This run uses the ASAP7 PDK with modified .lib files. The gates' delay, capacitance and power values were changed, so the results differ from those of the original ASAP7. The other PDK files (.lef, .gds, wire RC) are unchanged.

===== src/rtl/riscv_dmem_reqbuf.sv =====
// riscv_dmem_reqbuf
//   In-order data-memory request buffer between the MEM stage and the dmem bus.
//   Holds up to DEPTH load/store requests, presents the oldest one on the bus
//   with a req/ack handshake and returns a one-cycle response per completed
//   access. A flush discards all entries that have not been issued; the head
//   entry is already on the bus and always completes.
//
// Ports
//   clk, rstn                   clock (rising edge), async active-low reset
//   flush                       discard unissued entries
//   req_valid/req_ready         MEM-stage push handshake (ready = not full)
//   req_adr/req_d/req_we/req_be request address, store data, store flag, byte enables
//   rsp_valid                   one-cycle completion pulse
//   rsp_q/rsp_we/rsp_err        load data, store flag, bus error of completed access
//   empty/level                 occupancy view for fences
//   dmem_req/adr/d/we/be        head entry presented to the bus
//   dmem_q/dmem_ack/dmem_err    bus read data, completion, error (qualified by ack)

module riscv_dmem_reqbuf #(
  parameter int XLEN  = 32,
  parameter int DEPTH = 4
) (
  input  logic                         clk,
  input  logic                         rstn,
  input  logic                         flush,
  input  logic                         req_valid,
  output logic                         req_ready,
  input  logic [XLEN-1:0]              req_adr,
  input  logic [XLEN-1:0]              req_d,
  input  logic                         req_we,
  input  logic [XLEN/8-1:0]            req_be,
  output logic                         rsp_valid,
  output logic [XLEN-1:0]              rsp_q,
  output logic                         rsp_we,
  output logic                         rsp_err,
  output logic                         empty,
  output logic [$clog2(DEPTH+1)-1:0]   level,
  output logic                         dmem_req,
  output logic [XLEN-1:0]              dmem_adr,
  output logic [XLEN-1:0]              dmem_d,
  output logic                         dmem_we,
  output logic [XLEN/8-1:0]            dmem_be,
  input  logic [XLEN-1:0]              dmem_q,
  input  logic                         dmem_ack,
  input  logic                         dmem_err
);

  localparam int CW = $clog2(DEPTH+1);
  localparam int AW = $clog2(DEPTH);
  localparam int BW = XLEN/8;
  localparam logic [CW-1:0] FULL_LVL = CW'(DEPTH);

  logic [XLEN-1:0] adr_mem [DEPTH];
  logic [XLEN-1:0] d_mem   [DEPTH];
  logic            we_mem  [DEPTH];
  logic [BW-1:0]   be_mem  [DEPTH];

  logic [AW-1:0] wr_ptr, rd_ptr, rd_ptr_nxt;
  logic [CW-1:0] lvl;
  logic          push, pop;

  assign level      = lvl;
  assign empty      = (lvl == '0);
  assign req_ready  = (lvl != FULL_LVL);
  assign dmem_req   = !empty;
  assign push       = req_valid & req_ready & ~flush;
  assign pop        = dmem_req & dmem_ack;
  assign rd_ptr_nxt = rd_ptr + AW'(1);

  // Bus fields come only from stored state; forced to zero while empty.
  always_comb begin
    dmem_adr = '0;
    dmem_d   = '0;
    dmem_we  = 1'b0;
    dmem_be  = '0;
    if (!empty) begin
      dmem_adr = adr_mem[rd_ptr];
      dmem_d   = d_mem[rd_ptr];
      dmem_we  = we_mem[rd_ptr];
      dmem_be  = be_mem[rd_ptr];
    end
  end

  // Payload storage needs no reset: it is only observed while level != 0.
  always_ff @(posedge clk) begin
    if (push) begin
      adr_mem[wr_ptr] <= req_adr;
      d_mem[wr_ptr]   <= req_d;
      we_mem[wr_ptr]  <= req_we;
      be_mem[wr_ptr]  <= req_be;
    end
  end

  always_ff @(posedge clk or negedge rstn) begin
    if (!rstn) begin
      wr_ptr    <= '0;
      rd_ptr    <= '0;
      lvl       <= '0;
      rsp_valid <= 1'b0;
      rsp_q     <= '0;
      rsp_we    <= 1'b0;
      rsp_err   <= 1'b0;
    end else begin
      if (pop) rd_ptr <= rd_ptr_nxt;

      // Flush keeps only the issued head; if it completes this same edge the
      // buffer ends up empty with wr_ptr == new rd_ptr.
      if (flush && !empty) begin
        wr_ptr <= rd_ptr_nxt;
        lvl    <= pop ? '0 : CW'(1);
      end else begin
        if (push) wr_ptr <= wr_ptr + AW'(1);
        if (push && !pop)      lvl <= lvl + CW'(1);
        else if (!push && pop) lvl <= lvl - CW'(1);
      end

      rsp_valid <= pop;
      if (pop) begin
        rsp_we  <= we_mem[rd_ptr];
        rsp_err <= dmem_err;
        if (!we_mem[rd_ptr]) rsp_q <= dmem_q;
      end
    end
  end

endmodule


===== config.mk =====
export PLATFORM = asap7
export DESIGN_NAME = riscv_dmem_reqbuf
export DESIGN_NICKNAME = d
export VERILOG_FILES = /design/src/rtl/riscv_dmem_reqbuf.sv
export SDC_FILE = /design/constraint.sdc
export NUM_CORES = 1
export LEC_CHECK = 0
export ABC_AREA = 0
export ABC_CLOCK_PERIOD_IN_PS = 210
export BUFFER_PORTS_ARGS = -buffer_cell BUFx2_ASAP7_75t_R
export CAP_MARGIN = 10
export CORE_ASPECT_RATIO = 0.9
export CORE_MARGIN = 1.5
export CORE_UTILIZATION = 54
export CORNER = TC
export CTS_CLUSTER_SIZE = 10
export DETAILED_ROUTE_END_ITERATION = 8
export PLACE_DENSITY = 0.81
export SYNTH_ARGS = -nofsm -noshare
export SYNTH_HDL_FRONTEND = slang
export SYNTH_SLANG_ARGS = --single-unit
export TC_NLDM_LIB_FILES = /design/modified/asap7sc7p5t_AO_RVT_TT_nldm_211120.lib /design/modified/asap7sc7p5t_INVBUF_RVT_TT_nldm_220122.lib /design/modified/asap7sc7p5t_OA_RVT_TT_nldm_211120.lib /design/modified/asap7sc7p5t_SIMPLE_RVT_TT_nldm_211120.lib /design/modified/asap7sc7p5t_SEQ_RVT_TT_nldm_220123.lib

===== constraint.sdc =====
# times in ps, capacitances in fF
create_clock -name clk -period 210 [get_ports clk]
set_input_delay 21 -clock clk [delete_from_list [all_inputs] [get_ports clk]]
set_output_delay 21 -clock clk [all_outputs]
set_load 1 [all_outputs]

===== asap7_excerpts/config.mk =====
# Excerpt of asap7/config.mk
# A value set with ?= is a default, which the design's own settings replace.
export DONT_USE_CELLS          = *x1p*_ASAP7* *xp*_ASAP7*
export DONT_USE_CELLS          += SDF* ICG*
export IO_PLACER_H             ?= M4
export IO_PLACER_V             ?= M5
export MIN_ROUTING_LAYER       ?= M2
export MIN_CLK_ROUTING_LAYER   ?= M4
export MAX_ROUTING_LAYER       ?= M7

===== asap7_excerpts/tech.lef =====
# Excerpt of asap7/lef/asap7_tech_1x_201209.lef
LAYER M1
  TYPE ROUTING ;
  DIRECTION VERTICAL ;
  PITCH 0.036 ;
  WIDTH 0.018 ;
END M1
LAYER M2
  TYPE ROUTING ;
  DIRECTION HORIZONTAL ;
  WIDTH 0.018 ;
  PITCH 0.045 0.036 ;
END M2
LAYER M3
  TYPE ROUTING ;
  DIRECTION VERTICAL ;
  PITCH 0.036 ;
  WIDTH 0.018 ;
END M3
LAYER M4
  TYPE ROUTING ;
  DIRECTION HORIZONTAL ;
  PITCH 0.048 ;
  WIDTH 0.024 ;
END M4
LAYER M5
  TYPE ROUTING ;
  DIRECTION VERTICAL ;
  PITCH 0.048 ;
  WIDTH 0.024 ;
END M5
LAYER M6
  TYPE ROUTING ;
  DIRECTION HORIZONTAL ;
  PITCH 0.064 ;
  WIDTH 0.032 ;
END M6
LAYER M7
  TYPE ROUTING ;
  DIRECTION VERTICAL ;
  PITCH 0.064 ;
  WIDTH 0.032 ;
  TYPE ROUTING ;
  DIRECTION VERTICAL ;
END M7
# Excerpt of asap7/lef/asap7sc7p5t_28_R_1x_220121a.lef
SITE asap7sc7p5t
  CLASS CORE ;
  SIZE 0.054 BY 0.270 ;
END asap7sc7p5t

===== asap7_excerpts/setRC.tcl =====
# Excerpt of asap7/setRC.tcl
# kohm/um and fF/um, for estimates until the routed wires are extracted.
set_layer_rc -layer M2 -resistance 4.62311E-02 -capacitance 1.84542E-01
set_layer_rc -layer M3 -resistance 3.63251E-02 -capacitance 1.53955E-01
set_layer_rc -layer M4 -resistance 2.03083E-02 -capacitance 1.89434E-01
set_layer_rc -layer M5 -resistance 1.93005E-02 -capacitance 1.71593E-01
set_layer_rc -layer M6 -resistance 1.18619E-02 -capacitance 1.76146E-01
set_layer_rc -layer M7 -resistance 1.25311E-02 -capacitance 1.47030E-01
set_wire_rc -signal -resistance 3.23151E-02 -capacitance 1.73323E-01
set_wire_rc -clock -resistance 5.13971E-02 -capacitance 1.44549E-01

===== asap7_excerpts/modified/cells.lib =====
/* Modified .lib (not the original ASAP7 values) */
/* Excerpt of the modified library that the flow read. It holds, for a selection of cell families,
   the type with the most total area after synthesis (run 1). Some cells of the worst setup path
   after layout (run 1) are included. Delay tables are given for some arcs of that path, cut to the
   rows and columns near its slews and loads. Of an arc's conditions, only those that set its delay
   on the path are kept. Further tables are examples, with their first few index points only. All
   files have the units and conditions of the first. Other cells, attributes and tables are omitted.
   */
/* /design/modified/asap7sc7p5t_AO_RVT_TT_nldm_211120.lib (modified) */
library (asap7sc7p5t_AO_RVT_TT_nldm_211120) {
  delay_model : table_lookup;
  capacitive_load_unit (1,ff);
  leakage_power_unit : "1pW";
  time_unit : "1ps";
  voltage_unit : "1V";
  nom_voltage : 0.7;
  lu_table_template (delay_template_7x7_x1) {
    variable_1 : input_net_transition;
    variable_2 : total_output_net_capacitance;
  }
  power_lut_template (power_template_7x7_x1) {
    variable_1 : input_transition_time;
    variable_2 : total_output_net_capacitance;
  }
  cell (AO21x1_ASAP7_75t_R) {
    area : 0.08748;
    leakage_power () {
      value : 61.8798;
    }
    pin (Y) {
      direction : output;
      function : "(A1 * A2) + (B)";
      timing () {
        related_pin : "A1";
        timing_sense : positive_unate;
        timing_type : combinational;
        cell_rise (delay_template_7x7_x1) {
          index_1 ("5, 10, 20");
          index_2 ("0.72, 1.44, 2.88");
          values ( \
            "15.1456, 18.1183, 23.5201", \
            "16.152, 19.1233, 24.52", \
            "18.0006, 20.975, 26.3828" \
          );
        }
      }
      internal_power () {
        related_pin : "B";
        when : "(!A1 * !A2)";
        rise_power (power_template_7x7_x1) {
          index_1 ("5, 10");
          index_2 ("0.72, 1.44");
          values ( \
            "0.164747, 0.171355", \
            "0.157967, 0.164201" \
          );
        }
      }
    }
    pin (A1) {
      direction : input;
      capacitance : 0.417019;
    }
    pin (A2) {
      direction : input;
      capacitance : 0.427515;
    }
    pin (B) {
      direction : input;
      capacitance : 0.428053;
    }
  }
}
/* /design/modified/asap7sc7p5t_INVBUF_RVT_TT_nldm_220122.lib (modified) */
library (asap7sc7p5t_INVBUF_RVT_TT_nldm_211120) {
  lu_table_template (delay_template_7x7_x1) {
    variable_1 : input_net_transition;
    variable_2 : total_output_net_capacitance;
  }
  power_lut_template (power_template_7x7_x1) {
    variable_1 : input_transition_time;
    variable_2 : total_output_net_capacitance;
  }
  cell (BUFx10_ASAP7_75t_R) {
    area : 0.20412;
    pin (Y) {
      direction : output;
      function : "A";
      timing () {
        related_pin : "A";
        timing_sense : positive_unate;
        timing_type : combinational;
        cell_fall (delay_template_7x7_x1) {
          index_1 ("20, 40");
          index_2 ("23.04, 46.08");
          values ( \
            "34.6719, 43.0744", \
            "41.6229, 49.9887" \
          );
        }
      }
    }
    pin (A) {
      direction : input;
      capacitance : 1.12245;
    }
  }
  cell (BUFx2_ASAP7_75t_R) {
    area : 0.0729;
    leakage_power () {
      value : 70.9415;
    }
    pin (Y) {
      direction : output;
      function : "A";
      timing () {
        related_pin : "A";
        timing_sense : positive_unate;
        timing_type : combinational;
        cell_fall (delay_template_7x7_x1) {
          index_1 ("10, 20, 40");
          index_2 ("1.44, 2.88");
          values ( \
            "19.9528, 22.9925", \
            "23.596, 26.5509", \
            "29.9686, 33.0874" \
          );
        }
      }
      internal_power () {
        related_pin : "A";
        rise_power (power_template_7x7_x1) {
          index_1 ("5, 10, 20");
          index_2 ("1.44, 2.88");
          values ( \
            "0.184221, 0.19303", \
            "0.180357, 0.188435", \
            "0.172315, 0.177472" \
          );
        }
      }
    }
    pin (A) {
      direction : input;
      capacitance : 0.496879;
    }
  }
  cell (INVx1_ASAP7_75t_R) {
    area : 0.04374;
    leakage_power () {
      value : 24.5562;
    }
    pin (Y) {
      direction : output;
      function : "!A";
      timing () {
        related_pin : "A";
        timing_sense : negative_unate;
        timing_type : combinational;
        cell_rise (delay_template_7x7_x1) {
          index_1 ("5, 10, 20");
          index_2 ("0.72, 1.44, 2.88");
          values ( \
            "8.21951, 11.7111, 18.5348", \
            "10.3522, 13.8229, 20.6024", \
            "13.7959, 18.1696, 25.1859" \
          );
        }
      }
    }
    pin (A) {
      direction : input;
      capacitance : 0.626127;
    }
  }
}
/* /design/modified/asap7sc7p5t_OA_RVT_TT_nldm_211120.lib (modified) */
library (asap7sc7p5t_OA_RVT_TT_nldm_211120) {
  lu_table_template (delay_template_7x7_x1) {
    variable_1 : input_net_transition;
    variable_2 : total_output_net_capacitance;
  }
  cell (OA211x2_ASAP7_75t_R) {
    area : 0.11664;
    leakage_power () {
      value : 102.99;
    }
    pin (Y) {
      direction : output;
      function : "(A1 * B * C) + (A2 * B * C)";
      timing () {
        related_pin : "C";
        timing_sense : positive_unate;
        timing_type : combinational;
        when : "(A1 * A2 * B)";
        cell_fall (delay_template_7x7_x1) {
          index_1 ("40, 80");
          index_2 ("1.44, 2.88, 5.76");
          values ( \
            "46.2898, 50.0732, 56.0712", \
            "59.6049, 63.4498, 69.4585" \
          );
        }
      }
    }
    pin (A1) {
      direction : input;
      capacitance : 0.444164;
    }
    pin (A2) {
      direction : input;
      capacitance : 0.470386;
    }
    pin (B) {
      direction : input;
      capacitance : 0.358369;
    }
    pin (C) {
      direction : input;
      capacitance : 0.368053;
    }
  }
  cell (OA21x2_ASAP7_75t_R) {
    area : 0.10206;
    pin (Y) {
      direction : output;
      function : "(A1 * B) + (A2 * B)";
      timing () {
        related_pin : "A2";
        timing_sense : positive_unate;
        timing_type : combinational;
        cell_fall (delay_template_7x7_x1) {
          index_1 ("10, 20, 40");
          index_2 ("1.44, 2.88");
          values ( \
            "23.3549, 26.5769", \
            "26.285, 29.5057", \
            "31.8823, 35.1216" \
          );
        }
      }
    }
    pin (A1) {
      direction : input;
      capacitance : 0.504762;
    }
    pin (A2) {
      direction : input;
      capacitance : 0.532251;
    }
    pin (B) {
      direction : input;
      capacitance : 0.521115;
    }
  }
}
/* /design/modified/asap7sc7p5t_SIMPLE_RVT_TT_nldm_211120.lib (modified) */
library (asap7sc7p5t_SIMPLE_RVT_TT_nldm_211120) {
  lu_table_template (delay_template_7x7_x1) {
    variable_1 : input_net_transition;
    variable_2 : total_output_net_capacitance;
  }
  cell (AND3x1_ASAP7_75t_R) {
    area : 0.08748;
    leakage_power () {
      value : 97.7372;
    }
    pin (Y) {
      direction : output;
      function : "(A * B * C)";
      timing () {
        related_pin : "A";
        timing_sense : positive_unate;
        timing_type : combinational;
        cell_rise (delay_template_7x7_x1) {
          index_1 ("5, 10");
          index_2 ("0.72, 1.44");
          values ( \
            "14.6751, 17.2094", \
            "15.5433, 18.1092" \
          );
        }
      }
    }
    pin (A) {
      direction : input;
      capacitance : 0.412828;
    }
    pin (B) {
      direction : input;
      capacitance : 0.387111;
    }
    pin (C) {
      direction : input;
      capacitance : 0.386603;
    }
  }
  cell (NAND2x1_ASAP7_75t_R) {
    area : 0.08748;
    leakage_power () {
      value : 66.6019;
    }
    pin (Y) {
      direction : output;
      function : "(!A) + (!B)";
      timing () {
        related_pin : "A";
        timing_sense : negative_unate;
        timing_type : combinational;
        cell_rise (delay_template_7x7_x1) {
          index_1 ("5, 10");
          index_2 ("0.72, 1.44");
          values ( \
            "7.1602, 9.2055", \
            "8.34382, 10.4563" \
          );
        }
      }
    }
    pin (A) {
      direction : input;
      capacitance : 1.00999;
    }
    pin (B) {
      direction : input;
      capacitance : 1.01014;
    }
  }
  cell (NOR2x1_ASAP7_75t_R) {
    area : 0.08748;
    leakage_power () {
      value : 38.5695;
    }
    pin (Y) {
      direction : output;
      function : "(!A * !B)";
      timing () {
        related_pin : "A";
        timing_sense : negative_unate;
        timing_type : combinational;
        cell_rise (delay_template_7x7_x1) {
          index_1 ("5, 10");
          index_2 ("0.72, 1.44");
          values ( \
            "9.59102, 12.4904", \
            "11.1448, 14.0671" \
          );
        }
      }
    }
    pin (A) {
      direction : input;
      capacitance : 0.771047;
    }
    pin (B) {
      direction : input;
      capacitance : 0.783229;
    }
  }
  cell (OR4x1_ASAP7_75t_R) {
    area : 0.10206;
    leakage_power () {
      value : 55.0727;
    }
    pin (Y) {
      direction : output;
      function : "(A) + (B) + (C) + (D)";
      timing () {
        related_pin : "A";
        timing_sense : positive_unate;
        timing_type : combinational;
        cell_rise (delay_template_7x7_x1) {
          index_1 ("5, 10, 20");
          index_2 ("0.72, 1.44, 2.88");
          values ( \
            "9.04265, 11.0967, 14.9981", \
            "10.1782, 12.2225, 16.1276", \
            "12.1312, 14.1767, 18.0869" \
          );
        }
      }
    }
    pin (A) {
      direction : input;
      capacitance : 0.548481;
    }
    pin (B) {
      direction : input;
      capacitance : 0.507707;
    }
    pin (C) {
      direction : input;
      capacitance : 0.503955;
    }
    pin (D) {
      direction : input;
      capacitance : 0.521853;
    }
  }
  cell (TIEHIx1_ASAP7_75t_R) {
    area : 0.04374;
    leakage_power () {
      value : 0.47349;
    }
    pin (H) {
      direction : output;
      function : "1";
    }
  }
  cell (XNOR2x2_ASAP7_75t_R) {
    area : 0.16038;
    leakage_power () {
      value : 163.211;
    }
    pin (Y) {
      direction : output;
      function : "(A * B) + (!A * !B)";
      timing () {
        related_pin : "A";
        timing_sense : positive_unate;
        timing_type : combinational;
        when : "B";
        cell_rise (delay_template_7x7_x1) {
          index_1 ("5, 10, 20");
          index_2 ("1.44, 2.88");
          values ( \
            "14.5237, 16.9748", \
            "15.2894, 17.7402", \
            "16.7805, 19.2231" \
          );
        }
      }
    }
    pin (A) {
      direction : input;
      capacitance : 0.962928;
    }
    pin (B) {
      direction : input;
      capacitance : 0.930945;
    }
  }
}
/* /design/modified/asap7sc7p5t_SEQ_RVT_TT_nldm_220123.lib (modified) */
library (asap7sc7p5t_SEQ_RVT_TT_nldm_220123) {
  lu_table_template (delay_template_7x7) {
    variable_1 : input_net_transition;
    variable_2 : total_output_net_capacitance;
  }
  power_lut_template (passive_power_template_7x1) {
    variable_1 : input_transition_time;
  }
  cell (DFFASRHQNx1_ASAP7_75t_R) {
    area : 0.37908;
    pin (QN) {
      direction : output;
      function : "IQN";
      timing () {
        related_pin : "CLK";
        timing_sense : non_unate;
        timing_type : rising_edge;
        cell_fall (delay_template_7x7) {
          index_1 ("5, 10, 20");
          index_2 ("1.44, 2.88, 5.76");
          values ( \
            "40.1118, 46.3791, 55.6453", \
            "41.302, 47.5723, 56.8384", \
            "43.6197, 49.8913, 59.159" \
          );
        }
      }
    }
    pin (CLK) {
      direction : input;
      capacitance : 0.407351;
    }
    pin (D) {
      direction : input;
      capacitance : 0.494278;
    }
    pin (RESETN) {
      direction : input;
      capacitance : 0.651015;
    }
    pin (SETN) {
      direction : input;
      capacitance : 0.949916;
    }
    ff (IQN,IQNN) {
      clear : "!SETN";
      clocked_on : "CLK";
      next_state : "!D";
      preset : "!RESETN";
    }
  }
  cell (DFFHQNx1_ASAP7_75t_R) {
    area : 0.2916;
    leakage_power () {
      value : 176.897;
    }
    pin (QN) {
      direction : output;
      function : "IQN";
    }
    pin (CLK) {
      direction : input;
      capacitance : 0.417768;
      internal_power () {
        when : "(!D * !QN)";
        fall_power (passive_power_template_7x1) {
          index_1 ("5, 10");
          values ( \
            "0.591052, 0.587517" \
          );
        }
      }
    }
    pin (D) {
      direction : input;
      capacitance : 0.491763;
    }
    ff (IQN,IQNN) {
      clocked_on : "CLK";
      next_state : "!D";
    }
  }
}

Results with the modified .lib:
# Use of the excerpt's cells after synthesis (run 1)
[synth_cell_usage]
columns = ["lib_cell", "n", "total_area_um2"]
rows = [
  ["DFFHQNx1", 276, 80.482],
  ["BUFx2", 283, 20.631],
  ["AO21x1", 213, 18.633],
  ["OA211x2", 138, 16.096],
  ["DFFASRHQNx1", 42, 15.921],
  ["NAND2x1", 172, 15.047],
  ["OA21x2", 139, 14.186],
  ["INVx1", 250, 10.935],
  ["OR4x1", 70, 7.144],
  ["AND3x1", 75, 6.561],
  ["XNOR2x2", 2, 0.321],
  ["NOR2x1", 2, 0.175],
  ["TIEHIx1", 1, 0.044],
  ["other types (25)", 292, 34.234],
  ["total", 1955, 240.410],
]

# Worst setup path after layout (run 1), arc by arc
# Loads are pin plus wire capacitance. Wire resistance can move a delay away from a plain table lookup.
[layout_path_start]
path_kind = "flip-flop to output port"
launch_clock_arrival_ps = 87.0
[layout_arcs]
columns = ["lib_cell", "pins", "edges", "wire_delay_in_ps", "input_slew_ps", "fanout", "load_fF", "cell_delay_ps", "t_out_ps"]
rows = [
  ["DFFASRHQNx1", "CLK to QN", "rise to fall", 0.0, 11.0, 3, 4.82, 53.9, 140.9],
  ["BUFx10", "A to Y", "fall to fall", 0.2, 36.9, 39, 25.09, 35.5, 176.7],
  ["OA211x2", "C to Y", "fall to fall", 21.0, 69.7, 1, 0.60, 53.9, 251.6],
  ["OA21x2", "A2 to Y", "fall to fall", 0.0, 12.6, 1, 1.49, 24.2, 275.8],
  ["BUFx2", "A to Y", "fall to fall", 0.4, 10.8, 1, 1.23, 19.8, 295.9],
]
[layout_path_end]
arrival_ps = 296.1
required_time_ps = 189.0
setup_slack_ps = -107.1

Results with the modified .lib:
==> metrics.md, run 1 <==
| Metric | Value |
|---|---|
| Clock Sink Count | 318 |
| Core ar. | 437 um2 |
| Total grt overflow | 0 |
| Crit-path cells | BUFx10 > OA211x2 > OA21x2 > BUFx2 |
| Pwr Density | 40000 nW/um2 |
| Die Area | 581 um2 |
| Die X | 25.2 um |
| TritonCTS clock tree | done |
| Sequential Power Share | 0.364 |
| CP required | 189 ps |
| Vias in the first global route | 17200 |
| Maximum vdd drop | 10.9 mV |
| Worst-Margin Slew | 180 ps |
| Unrepaired setup endpoints after global routing | yes |
| Synth-to-layout area growth | 17.7% |
| Design Power | 0.0113 W |
| Post-synthesis xor/xnor area fraction | 0.00200 |
| Hold Violations, Final | 0 |
| Max-slew headroom | 0.437 |
| PnR worst setup slack | -107 ps |
| Post-route cell area | 283 um2 |
| CTS Root Cell | BUFx8 |
| Total CTS buffers | 37 |
| Initial DRC Count | 348 |
| Routed len/inst | 2.40 um |
| Grt peak-use layer | M2 |
| Yosys warns | 1 |
| R2R Setup Slk | -43 ps |
| Psw | 0.00331 W |
| Worst path slowest cell | OA211x2 |
| FFs w/ async S/R, synth | 0.132 |
| Post-route DRC | 0 |
| Setup Viol. Count Final | 383 |
| Main combinational cell family by area after synthesis | compound AO/OA/AOI/OAI gates |
| Seq cells post-synth | 318 |
| Crit. End Element | primary output |
| Max incr delay on CP | 54 ps |
| DP Wirelength | 3420 um |
| Syn Area/Cell | 0.123 um2 |
| Skew-Pair Late Insertion Delay | 87 ps |
| GR Util M4 | 0.0261 |
| Clk slew on worst S/H paths | 11 ps |
| Placed instance area | 241 um2 |
| Critical path fanouts, max | 39 |
| Adder-Cell Fraction of Synth Area | 0 |
| H-tree levels | 2 |
| Placer congestion estimate | 0.540 |
| Clock network power share | 0.177 |
| Final cycle utilization of the critical path | 1.51 |
| Main synth FF type | DFFHQNx1 |
| GR Layer Usage M2 | 0.265 |
| Status | finished with violations |
| Gate power share | 0.459 |
| Port bufs | 216 |
| IO Count | 217 |
| Simple-gate area share of the yosys netlist | 0.127 |
| TritonRoute pass-1 iters | 4 |
| Max-Cap Viols | 0 |
| Max Freq | 3150 MHz |
| Detail Route Antenna Nets | 0 |
| CP Launch Type | flop |
| Share of cells above drive strength 1 | 0.425 |
| Yosys cell types | 38 |
| GR Layer Usage M3 | 0.246 |
| GRT Overall Usage | 0.117 |
| Routed via count | 18500 |
| Die height | 23.0 um |
| Nets@finish | 2391 |
| Global-route wire length before repair | 8930 um |
| P_int | 0.00800 W |
| Switch share | 0.292 |
| DRT Wirelength | 5870 um |
| Starting Density | 0.550 |
| Fin Clk Skew | 7.75 ps |
| HP Class | input pin to flop |
| Hold depth | 5 |
| # rows | 73 |
| Vias per cell | 7.58 |
| Failing checks | negative setup slack |
| Compound-Gate Fraction of Synth Area | 0.295 |
| Leakage | 156 nW |
| Largest net degree at the start of global routing | 71 |
| # diodes | 0 |
| Worst path arrival time | 296 ps |
| Slew Limit Fails | 0 |
| Crit Path Category | flop to primary output |
| Seq/Total Area, Yosys | 0.401 |
| Post-layout min period | 317 ps |
| R2R depth | 6 |
| Post-Syn Area | 240 um2 |
| Gate Count Post-Synth | 1955 |
| Clk buf depth | 3 |
## cell type report
type | instances | area [um2]
clock buffers | 50 | 12.7
clock inverters | 1 | 0.350
flip-flops and latches | 318 | 96.4
repair buffers | 624 | 53.6
inverters | 255 | 11.5
multi-input cells | 1006 | 102
well taps | 146 | 4.26
fillers | 1899 | 155
tie cells | 42 | 1.84
## synth_stat cells (3+ instances only)
cell type / instances / area share
OA211x2: 138 / 0.067
BUFx3: 60 / 0.022
AND2x2: 3 / 0.0011
BUFx6f: 15 / 0.0091
OR3x1: 3 / 0.0011
BUFx12f: 4 / 0.0044
AND4x1: 4 / 0.0017
INVx1: 250 / 0.045
DFFHQNx1: 276 / 0.33
DFFASRHQNx1: 42 / 0.066
BUFx2: 283 / 0.086
OA21x2: 139 / 0.059
OR4x1: 70 / 0.030
AO21x1: 213 / 0.078
AND3x1: 75 / 0.027
NAND2x1: 172 / 0.063
BUFx4f: 13 / 0.0063
OAI22x1: 32 / 0.019
AOI21x1: 137 / 0.066
## state kept, by name (all words and copies together) (netlist names)
| register | cells |
|---|---|
| rsp_valid | 1 |
| rd_ptr | 2 |
| d_mem | 128 |
| we_mem | 4 |
| rsp_we | 1 |
| rsp_err | 1 |
| wr_ptr | 2 |
| rsp_q | 32 |
| level | 3 |
| be_mem | 16 |
| adr_mem | 128 |
## critical path: cells and delay by family (launching register included)
| family | cells | cell delay [ps] |
|---|---|---|
| flip-flops | 1 | 54 |
| buffers and inverters | 2 | 55 |
| AO/OA/AOI/OAI | 2 | 78 |
## power groups by stage
stage | registers, W | logic (W) | clock network, W
after CTS | 0.00411 | 0.00505 | 0.00201
final | 0.00412 | 0.00519 | 0.00200
after global routing | 0.00417 | 0.00541 | 0.00207
after global placement | 0.00413 | 0.00473 | 0
after detailed placement | 0.00415 | 0.00478 | 0
after floorplan | 0.00408 | 0.00473 | 0
## logic make-up (layout without fill, tap and decap cells)
logic type,Yosys count,after routing
AO/OA/AOI/OAI,669,669
XOR/XNOR,3,3
buffers and inverters,630,930
flip-flops,318,318
other,1,42
AND/OR/NAND/NOR,334,334
## layer usage
metal,share of wire,vias to the layer above,wire length (um)
M1,-,6940,-
M2,0.34,9895,2020
M3,0.50,1474,2920
M4,0.12,199,719
M5,0.035,0,206
M6,0,0,0
M7,0,-,0
## layout by cell type, fill, tap and decap left out, drive strengths merged, types with 4 or more instances in the layout
cell	n
BUF	674
DFFHQN	276
INV	255
AO21	213
NAND2	172
OA21	139
OA211	138
AOI21	137
AND3	76
OR4	70
DFFASRHQN	42
TIEHI	42
OAI22	32
AND2	5
AND4	4
## through the flow
stage	util	worst slack (ps)	setup TNS, ps	hold WS (ps)	instances
CTS	0.640	-98.7	-7414	0.277	2427
floorplan	-	0.0776	0	6.40	1996
finish	0.647	-107	-13875	5.20	2442
detailed placement	0.551	-8.70	-461	40.0	2059
global placement	0.551	-10.2	-312	39.8	2059
global route	0.647	-113	-15821	1.40	2442
## path summary, 6_finish.rpt
path                            from         end
max                        rd_ptr[1]  dmem_be[0]
min                         dmem_ack      rsp_we
max reg2reg                 level[2]   wr_ptr[1]
min reg2reg                 rsp_q[6]    rsp_q[6]
max in group asynchronous       rstn    level[0]
min in group asynchronous       rstn    rsp_q[5]
## what timing repair did
action	CTS	global route
pin swaps	8	33
setup endpoints to repair	216	351
endpoints found under the hold margin	358	0
resized for setup	69	59
hold buffers	316	0
cloned	0	4
setup buffers	1	11
Power figures use the tool's default switching activity.
==> run 2: changes to the inputs <==
--- a/config.mk
+++ b/config.mk
@@ -13,9 +13,8 @@
 export CORE_MARGIN = 1.5
 export CORE_UTILIZATION = 54
 export CORNER = TC
-export CTS_CLUSTER_SIZE = 10
 export DETAILED_ROUTE_END_ITERATION = 8
-export PLACE_DENSITY = 0.81
+export PLACE_DENSITY = 0.76
 export SYNTH_ARGS = -nofsm -noshare
 export SYNTH_HDL_FRONTEND = slang
 export SYNTH_SLANG_ARGS = --single-unit
Results with the modified .lib:
==> run 2 against run 1 <==
  * The run still ends with negative setup slack unresolved
  * Sequential power is essentially flat
  * Power fell by 0.89%
  * Worst setup slack improved by 5.7 ps
  * Non-clock buffer count grew 109
  * First-iteration DRC count grew 12%
  * Combinational power is 11% higher
  * Final area is 7.8% higher
  * Critical path depth rose by 2
  * Largest power group unchanged
==> metrics.md, run 2 (same netlist as run 1, synthesis figures left out) <==
| Metric | Value |
|---|---|
| CTS Root Cell | BUFx8 |
| Global-route wire length before repair | 9030 um |
| Die X | 25.2 um |
| Max incr delay on CP | 48 ps |
| Largest net degree at the start of global routing | 67 |
| Skew-Pair Late Insertion Delay | 85 ps |
| Worst-Margin Slew | 144 ps |
| Setup Viol. Count Final | 387 |
| Vias per cell | 7.73 |
| Placer congestion estimate | 0.550 |
| Max Freq | 3210 MHz |
| Crit-path cells | BUFx6f > BUFx12f > NAND2x1 > OA211x2 > OA21x2 > BUFx3 |
| Commonest cells after routing, fill and taps aside | BUFx2, DFFHQNx1, INVx1 |
| Post-route cell area | 305 um2 |
| Post-route DRC | 0 |
| Top flop regs | adr_mem: 128 flops, d_mem: 128 flops, rsp_q: 32 flops |
| Starting Density | 0.550 |
| Slew Limit Fails | 0 |
| Detail Route Antenna Nets | 0 |
| Status | finished with violations |
| R2R depth | 12 |
| Fin Clk Skew | 7.04 ps |
| Worst path slowest cell | DFFASRHQNx1 |
| Multi-input logic area | 105 um2 |
| GRT Overall Usage | 0.118 |
| IO Count | 217 |
| Core ar. | 437 um2 |
| Storage element area | 96.4 um2 |
| Total CTS buffers | 18 |
| Total grt overflow | 0 |
| Worst path arrival time | 290 ps |
| Die Area | 581 um2 |
| Design Power | 0.0112 W |
| # rows | 73 |
| CP required | 189 ps |
| Filler Cell Count | 1862 |
| H-tree levels | 1 |
| Final cycle utilization of the critical path | 1.48 |
| TritonRoute pass-1 iters | 4 |
| Critical path fanouts, max | 32 |
| Post-layout min period | 311 ps |
| Fin Hold WS | 6.59 ps |
| Clk slew on worst S/H paths | 17 ps |
| Synth-to-layout area growth | 26.9% |
| Port bufs | 216 |
| PnR worst setup slack | -101 ps |
| Crit. End Element | primary output |
| Die height | 23.0 um |
| Failing checks | negative setup slack |
| Unrepaired setup endpoints after global routing | yes |
| RR Endpoint | adr_mem[2][19] |
| Max-Cap Viols | 0 |
| Maximum vdd drop | 11.3 mV |
| # diodes | 0 |
| HP Class | input pin to async pin |
| Placed instance area | 241 um2 |
| Nets@finish | 2494 |
| Max-slew headroom | 0.548 |
| Clock Sink Count | 318 |
| Leakage | 192 nW |
| Hold Violations, Final | 0 |
| CP Launch Type | flop |
| Initial DRC Count | 390 |
| Clk buf depth | 3 |
| Most common cell after layout, fill and taps aside | BUFx2 |
| R2R Setup Slk | -50 ps |
| DRT Wirelength | 6750 um |
| Critical register-to-register path startpoint | level[2] |
| Routed via count | 19700 |
| DP Wirelength | 3510 um |
| Crit Path Category | flop to primary output |
| Pwr Density | 36700 nW/um2 |
| Routed len/inst | 2.65 um |
| TritonCTS clock tree | done |
| Vias in the first global route | 17000 |
| Share of cells above drive strength 1 | 0.452 |
## run 2: changes by cell type in the layout (fill, tap and decap cells not counted), moves of 3 or more
cell     before  now
NAND2x2       3    8
BUFx10        6    1
BUFx6f       37   67
NAND2x1     169  164
BUFx12f      16   97
AND2x4        1   12
BUFx16f      34   20
BUFx4f        7    4
BUFx3        84   98
BUFx2       483  469
AND2x6        1    5
## run 2: final cells by class
class | count | area share
Sequential cell | 318 | 0.316
Tie cell | 42 | 0.00602
Multi-Input combinational cell | 1019 | 0.344
Clock buffer | 28 | 0.0236
Inverter | 255 | 0.0381
Tap cell | 146 | 0.0140
Clock inverter | 4 | 0.000765
Timing Repair Buffer | 733 | 0.258
## run 2: where the power goes
| group | total [W] | switching, W | internal (W) |
|---|---|---|---|
| sequential | 0.00410 | 0.000580 | 0.00352 |
| clock | 0.00135 | 0.000587 | 0.000758 |
| combinational | 0.00576 | 0.00221 | 0.00355 |
| total | 0.0112 | 0.00338 | 0.00783 |
## run 2: worst max-delay path by stage
stage               startpoint             to  slack [ps]  depth (start not counted)
floorplan             level[2]  adr_mem[1][0]        0.08                          9
global placement     rd_ptr[0]   dmem_adr[15]          -9                          6
detailed placement   rd_ptr[0]   dmem_adr[15]         -11                          6
CTS                  rd_ptr[0]     dmem_d[17]         -94                          6
global route         rd_ptr[0]    dmem_adr[7]        -107                          6
finish               rd_ptr[0]      dmem_d[9]        -101                          6
## run 2: per-layer routing
| layer | wire length, um | vias to the layer above | GRT usage |
|---|---|---|---|
| M1 | - | 7158 | - |
| M2 | 2250 | 10500 | 0.276 |
| M3 | 3360 | 1763 | 0.247 |
| M4 | 912 | 212 | 0.0244 |
| M5 | 220 | 0 | 0.0242 |
| M6 | 0 | 0 | 0 |
| M7 | 0 | - | 0 |
## run 2: worst max-delay path, delay by kind of cell, from the launching register on
family | cells | cell delay, ps
AOI/OAI and AO/OA | 2 | 56
buffers and inverters | 3 | 70
DFF | 1 | 48
and+or+nand+nor | 1 | 9
## run 2: what timing repair did
item / 4_1_cts / 5_1_grt
endpoints found under the hold margin: 337 / 0
hold buffers: 318 / 0
setup buffers: 11 / 45
gates cloned: 5 / 71
pin swaps: 18 / 64
setup endpoints to repair: 134 / 388
gates resized for setup: 121 / 317
## run 2: stage by stage
step	utilization	instances	setup slack, ps	setup TNS [ps]
after floorplan	-	1996	0.0776	0
after global placement	0.552	2066	-8.75	-612
after detailed placement	0.552	2066	-11.2	-746
after CTS	0.635	2432	-93.7	-13644
after global routing	0.697	2545	-107	-19676
final	0.697	2545	-101	-17197
==> run 3: changes to the inputs <==
--- a/config.mk
+++ b/config.mk
@@ -15,6 +15,7 @@
 export CORNER = TC
 export DETAILED_ROUTE_END_ITERATION = 8
 export PLACE_DENSITY = 0.76
+export RECOVER_POWER = 50
 export SYNTH_ARGS = -nofsm -noshare
 export SYNTH_HDL_FRONTEND = slang
 export SYNTH_SLANG_ARGS = --single-unit
Results with the modified .lib:
==> run 3 against run 2 <==
  * The run still ends with negative setup slack unresolved
  * Power is essentially flat
  * Combinational power is essentially flat
  * Worst setup slack is essentially flat
  * Clock skew is essentially flat
  * Clock power is essentially flat
  * Sequential power is essentially flat
  * Die area is the same
  * Sequential share of layout area is essentially flat
  * Register-to-register slack is essentially flat
  * Highest routed layer unchanged
  * Sequential cell count is the same
  * Fmax is the same
  * First-iteration DRC count grew 2.1%
==> metrics.md, run 3 (same netlist as run 1, synthesis figures left out) <==
| Metric | Value |
|---|---|
| Detail Route Antenna Nets | 0 |
| Clk slew on worst S/H paths | 16 ps |
| Die Area | 581 um2 |
| Initial DRC Count | 398 |
| IO Count | 217 |
| Die height | 23.0 um |
| M3 wire length | 3370 um |
| Fin Clk Skew | 7.01 ps |
| Filler Cell Count | 1865 |
| Maximum vdd drop | 11.3 mV |
| Final cycle utilization of the critical path | 1.48 |
| Port bufs | 216 |
| Top flop regs | adr_mem: 128 flops, d_mem: 128 flops, rsp_q: 32 flops |
| Most common cell after layout, fill and taps aside | BUFx2 |
| Design Power | 0.0112 W |
| Slew Limit Fails | 0 |
| Crit. End Element | primary output |
| Core ar. | 437 um2 |
| Clk buf depth | 3 |
| Placed instance area | 241 um2 |
| R2R Setup Slk | -50 ps |
| Routed via count | 19700 |
| Placer congestion estimate | 0.550 |
| Die X | 25.2 um |
| PnR worst setup slack | -101 ps |
| Worst path arrival time | 290 ps |
| H-tree levels | 1 |
| Wire length on M4 | 907 um |
| Total CTS buffers | 18 |
| GRT Overall Usage | 0.118 |
| Hold Violations, Final | 0 |
| Post-route DRC | 0 |
| Failing checks | negative setup slack |
| Commonest cells after routing, fill and taps aside | BUFx2, DFFHQNx1, INVx1 |
| Total grt overflow | 0 |
| Starting Density | 0.550 |
| Leakage | 191 nW |
| Largest net degree at the start of global routing | 67 |
| Crit Path Category | flop to primary output |
| Synth-to-layout area growth | 26.9% |
| Max Freq | 3210 MHz |
| TritonRoute pass-1 iters | 4 |
| WL M2 | 2250 um |
| Max-Cap Viols | 0 |
| # rows | 73 |
| Pwr Density | 36800 nW/um2 |
| Routed len/inst | 2.65 um |
| Vias in the first global route | 17000 |
| Global-route wire length before repair | 9030 um |
| HP Class | input pin to flop |
| DP Wirelength | 3510 um |
| Clock Sink Count | 318 |
| CP required | 189 ps |
| Worst-Margin Slew | 145 ps |
| Post-route cell area | 305 um2 |
| DRT Wirelength | 6750 um |
| Status | finished with violations |
| # diodes | 0 |
| CP Launch Type | flop |
| Skew-Pair Late Insertion Delay | 85 ps |
| Unrepaired setup endpoints after global routing | yes |
| TritonCTS clock tree | done |
| Critical path fanouts, max | 32 |
| Place WS | -11.2 ps |
| Max incr delay on CP | 48 ps |
| Nets@finish | 2494 |
| Share of cells above drive strength 1 | 0.452 |
| Max-slew headroom | 0.548 |
| Post-layout util | 0.697 |
| Placed insts | 2066 |
| CTS Root Cell | BUFx8 |
| Post-route insts no fill | 2545 |
| Worst path slowest cell | DFFASRHQNx1 |
| Post-layout min period | 311 ps |
| Setup Viol. Count Final | 387 |
| Vias per cell | 7.73 |
| Crit-path cells | BUFx6f > BUFx12f > NAND2x1 > OA211x2 > OA21x2 > BUFx3 |
-- run 3: changes by cell type in the layout (fill, tap and decap cells not counted) --
cell    delta
BUFx6f     -1
BUFx2      +2
BUFx3      -1
-- run 3: final cells by class --
| cell class | instances | area [um2] | share of cell area |
|---|---|---|---|
| tie cells | 42 | 1.84 | 0.00602 |
| well taps | 146 | 4.26 | 0.0140 |
| clock inverters | 4 | 0.233 | 0.000765 |
| repair buffers | 733 | 78.6 | 0.258 |
| clock buffers | 28 | 7.20 | 0.0236 |
| flip-flops and latches | 318 | 96.4 | 0.316 |
| multi-input cells | 1019 | 105 | 0.344 |
| inverters | 255 | 11.6 | 0.0381 |
-- run 3: critical path, delay by kind of cell, from the launching register on --
kind	cells	cell delay (ps)
AOI/OAI and AO/OA	2	56
buffers and inverters	3	70
DFF	1	48
and+or+nand+nor	1	9
-- run 3: path summary, 6_finish.rpt --
| check | start | end | cells past startpoint |
|---|---|---|---|
| max in group asynchronous | rstn | rsp_q[10] | 5 |
| min in group asynchronous | rstn | rsp_q[11] | 5 |
| min | dmem_q[9] | rsp_q[9] | 6 |
| min reg2reg | rsp_q[15] | rsp_q[15] | 1 |
| max | rd_ptr[0] | dmem_d[9] | 6 |
| max reg2reg | level[2] | adr_mem[2][19] | 12 |
-- run 3: per-layer routing --
layer,part of all wire,track usage,vias up
M5,0.033,0.0242,0
M6,0,0,0
M4,0.13,0.0244,212
M3,0.50,0.247,1746
M7,0,0,-
M1,-,-,7158
M2,0.33,0.276,10500
-- run 3: timing repair --
action | in CTS | in global routing
gates cloned | 5 | 71
pin swaps | 18 | 64
endpoints found under the setup margin | 134 | 388
endpoints found under the hold margin | 337 | 0
setup buffers | 11 | 45
resized for setup | 121 | 317
hold buffers | 318 | 0
-- run 3: where the power goes --
part	switching (W)	internal, W
combinational	0.00221	0.00355
clock	0.000587	0.000758
sequential	0.000580	0.00352
total	0.00338	0.00783
-- run 3: per-stage QoR --
step | setup TNS [ps] | hold slack [ps]
floorplan | 0 | 6.40
global placement | -612 | 39.7
detailed placement | -746 | 39.9
CTS | -13644 | 2.52
global route | -19676 | 4.38
finish | -17169 | 6.89
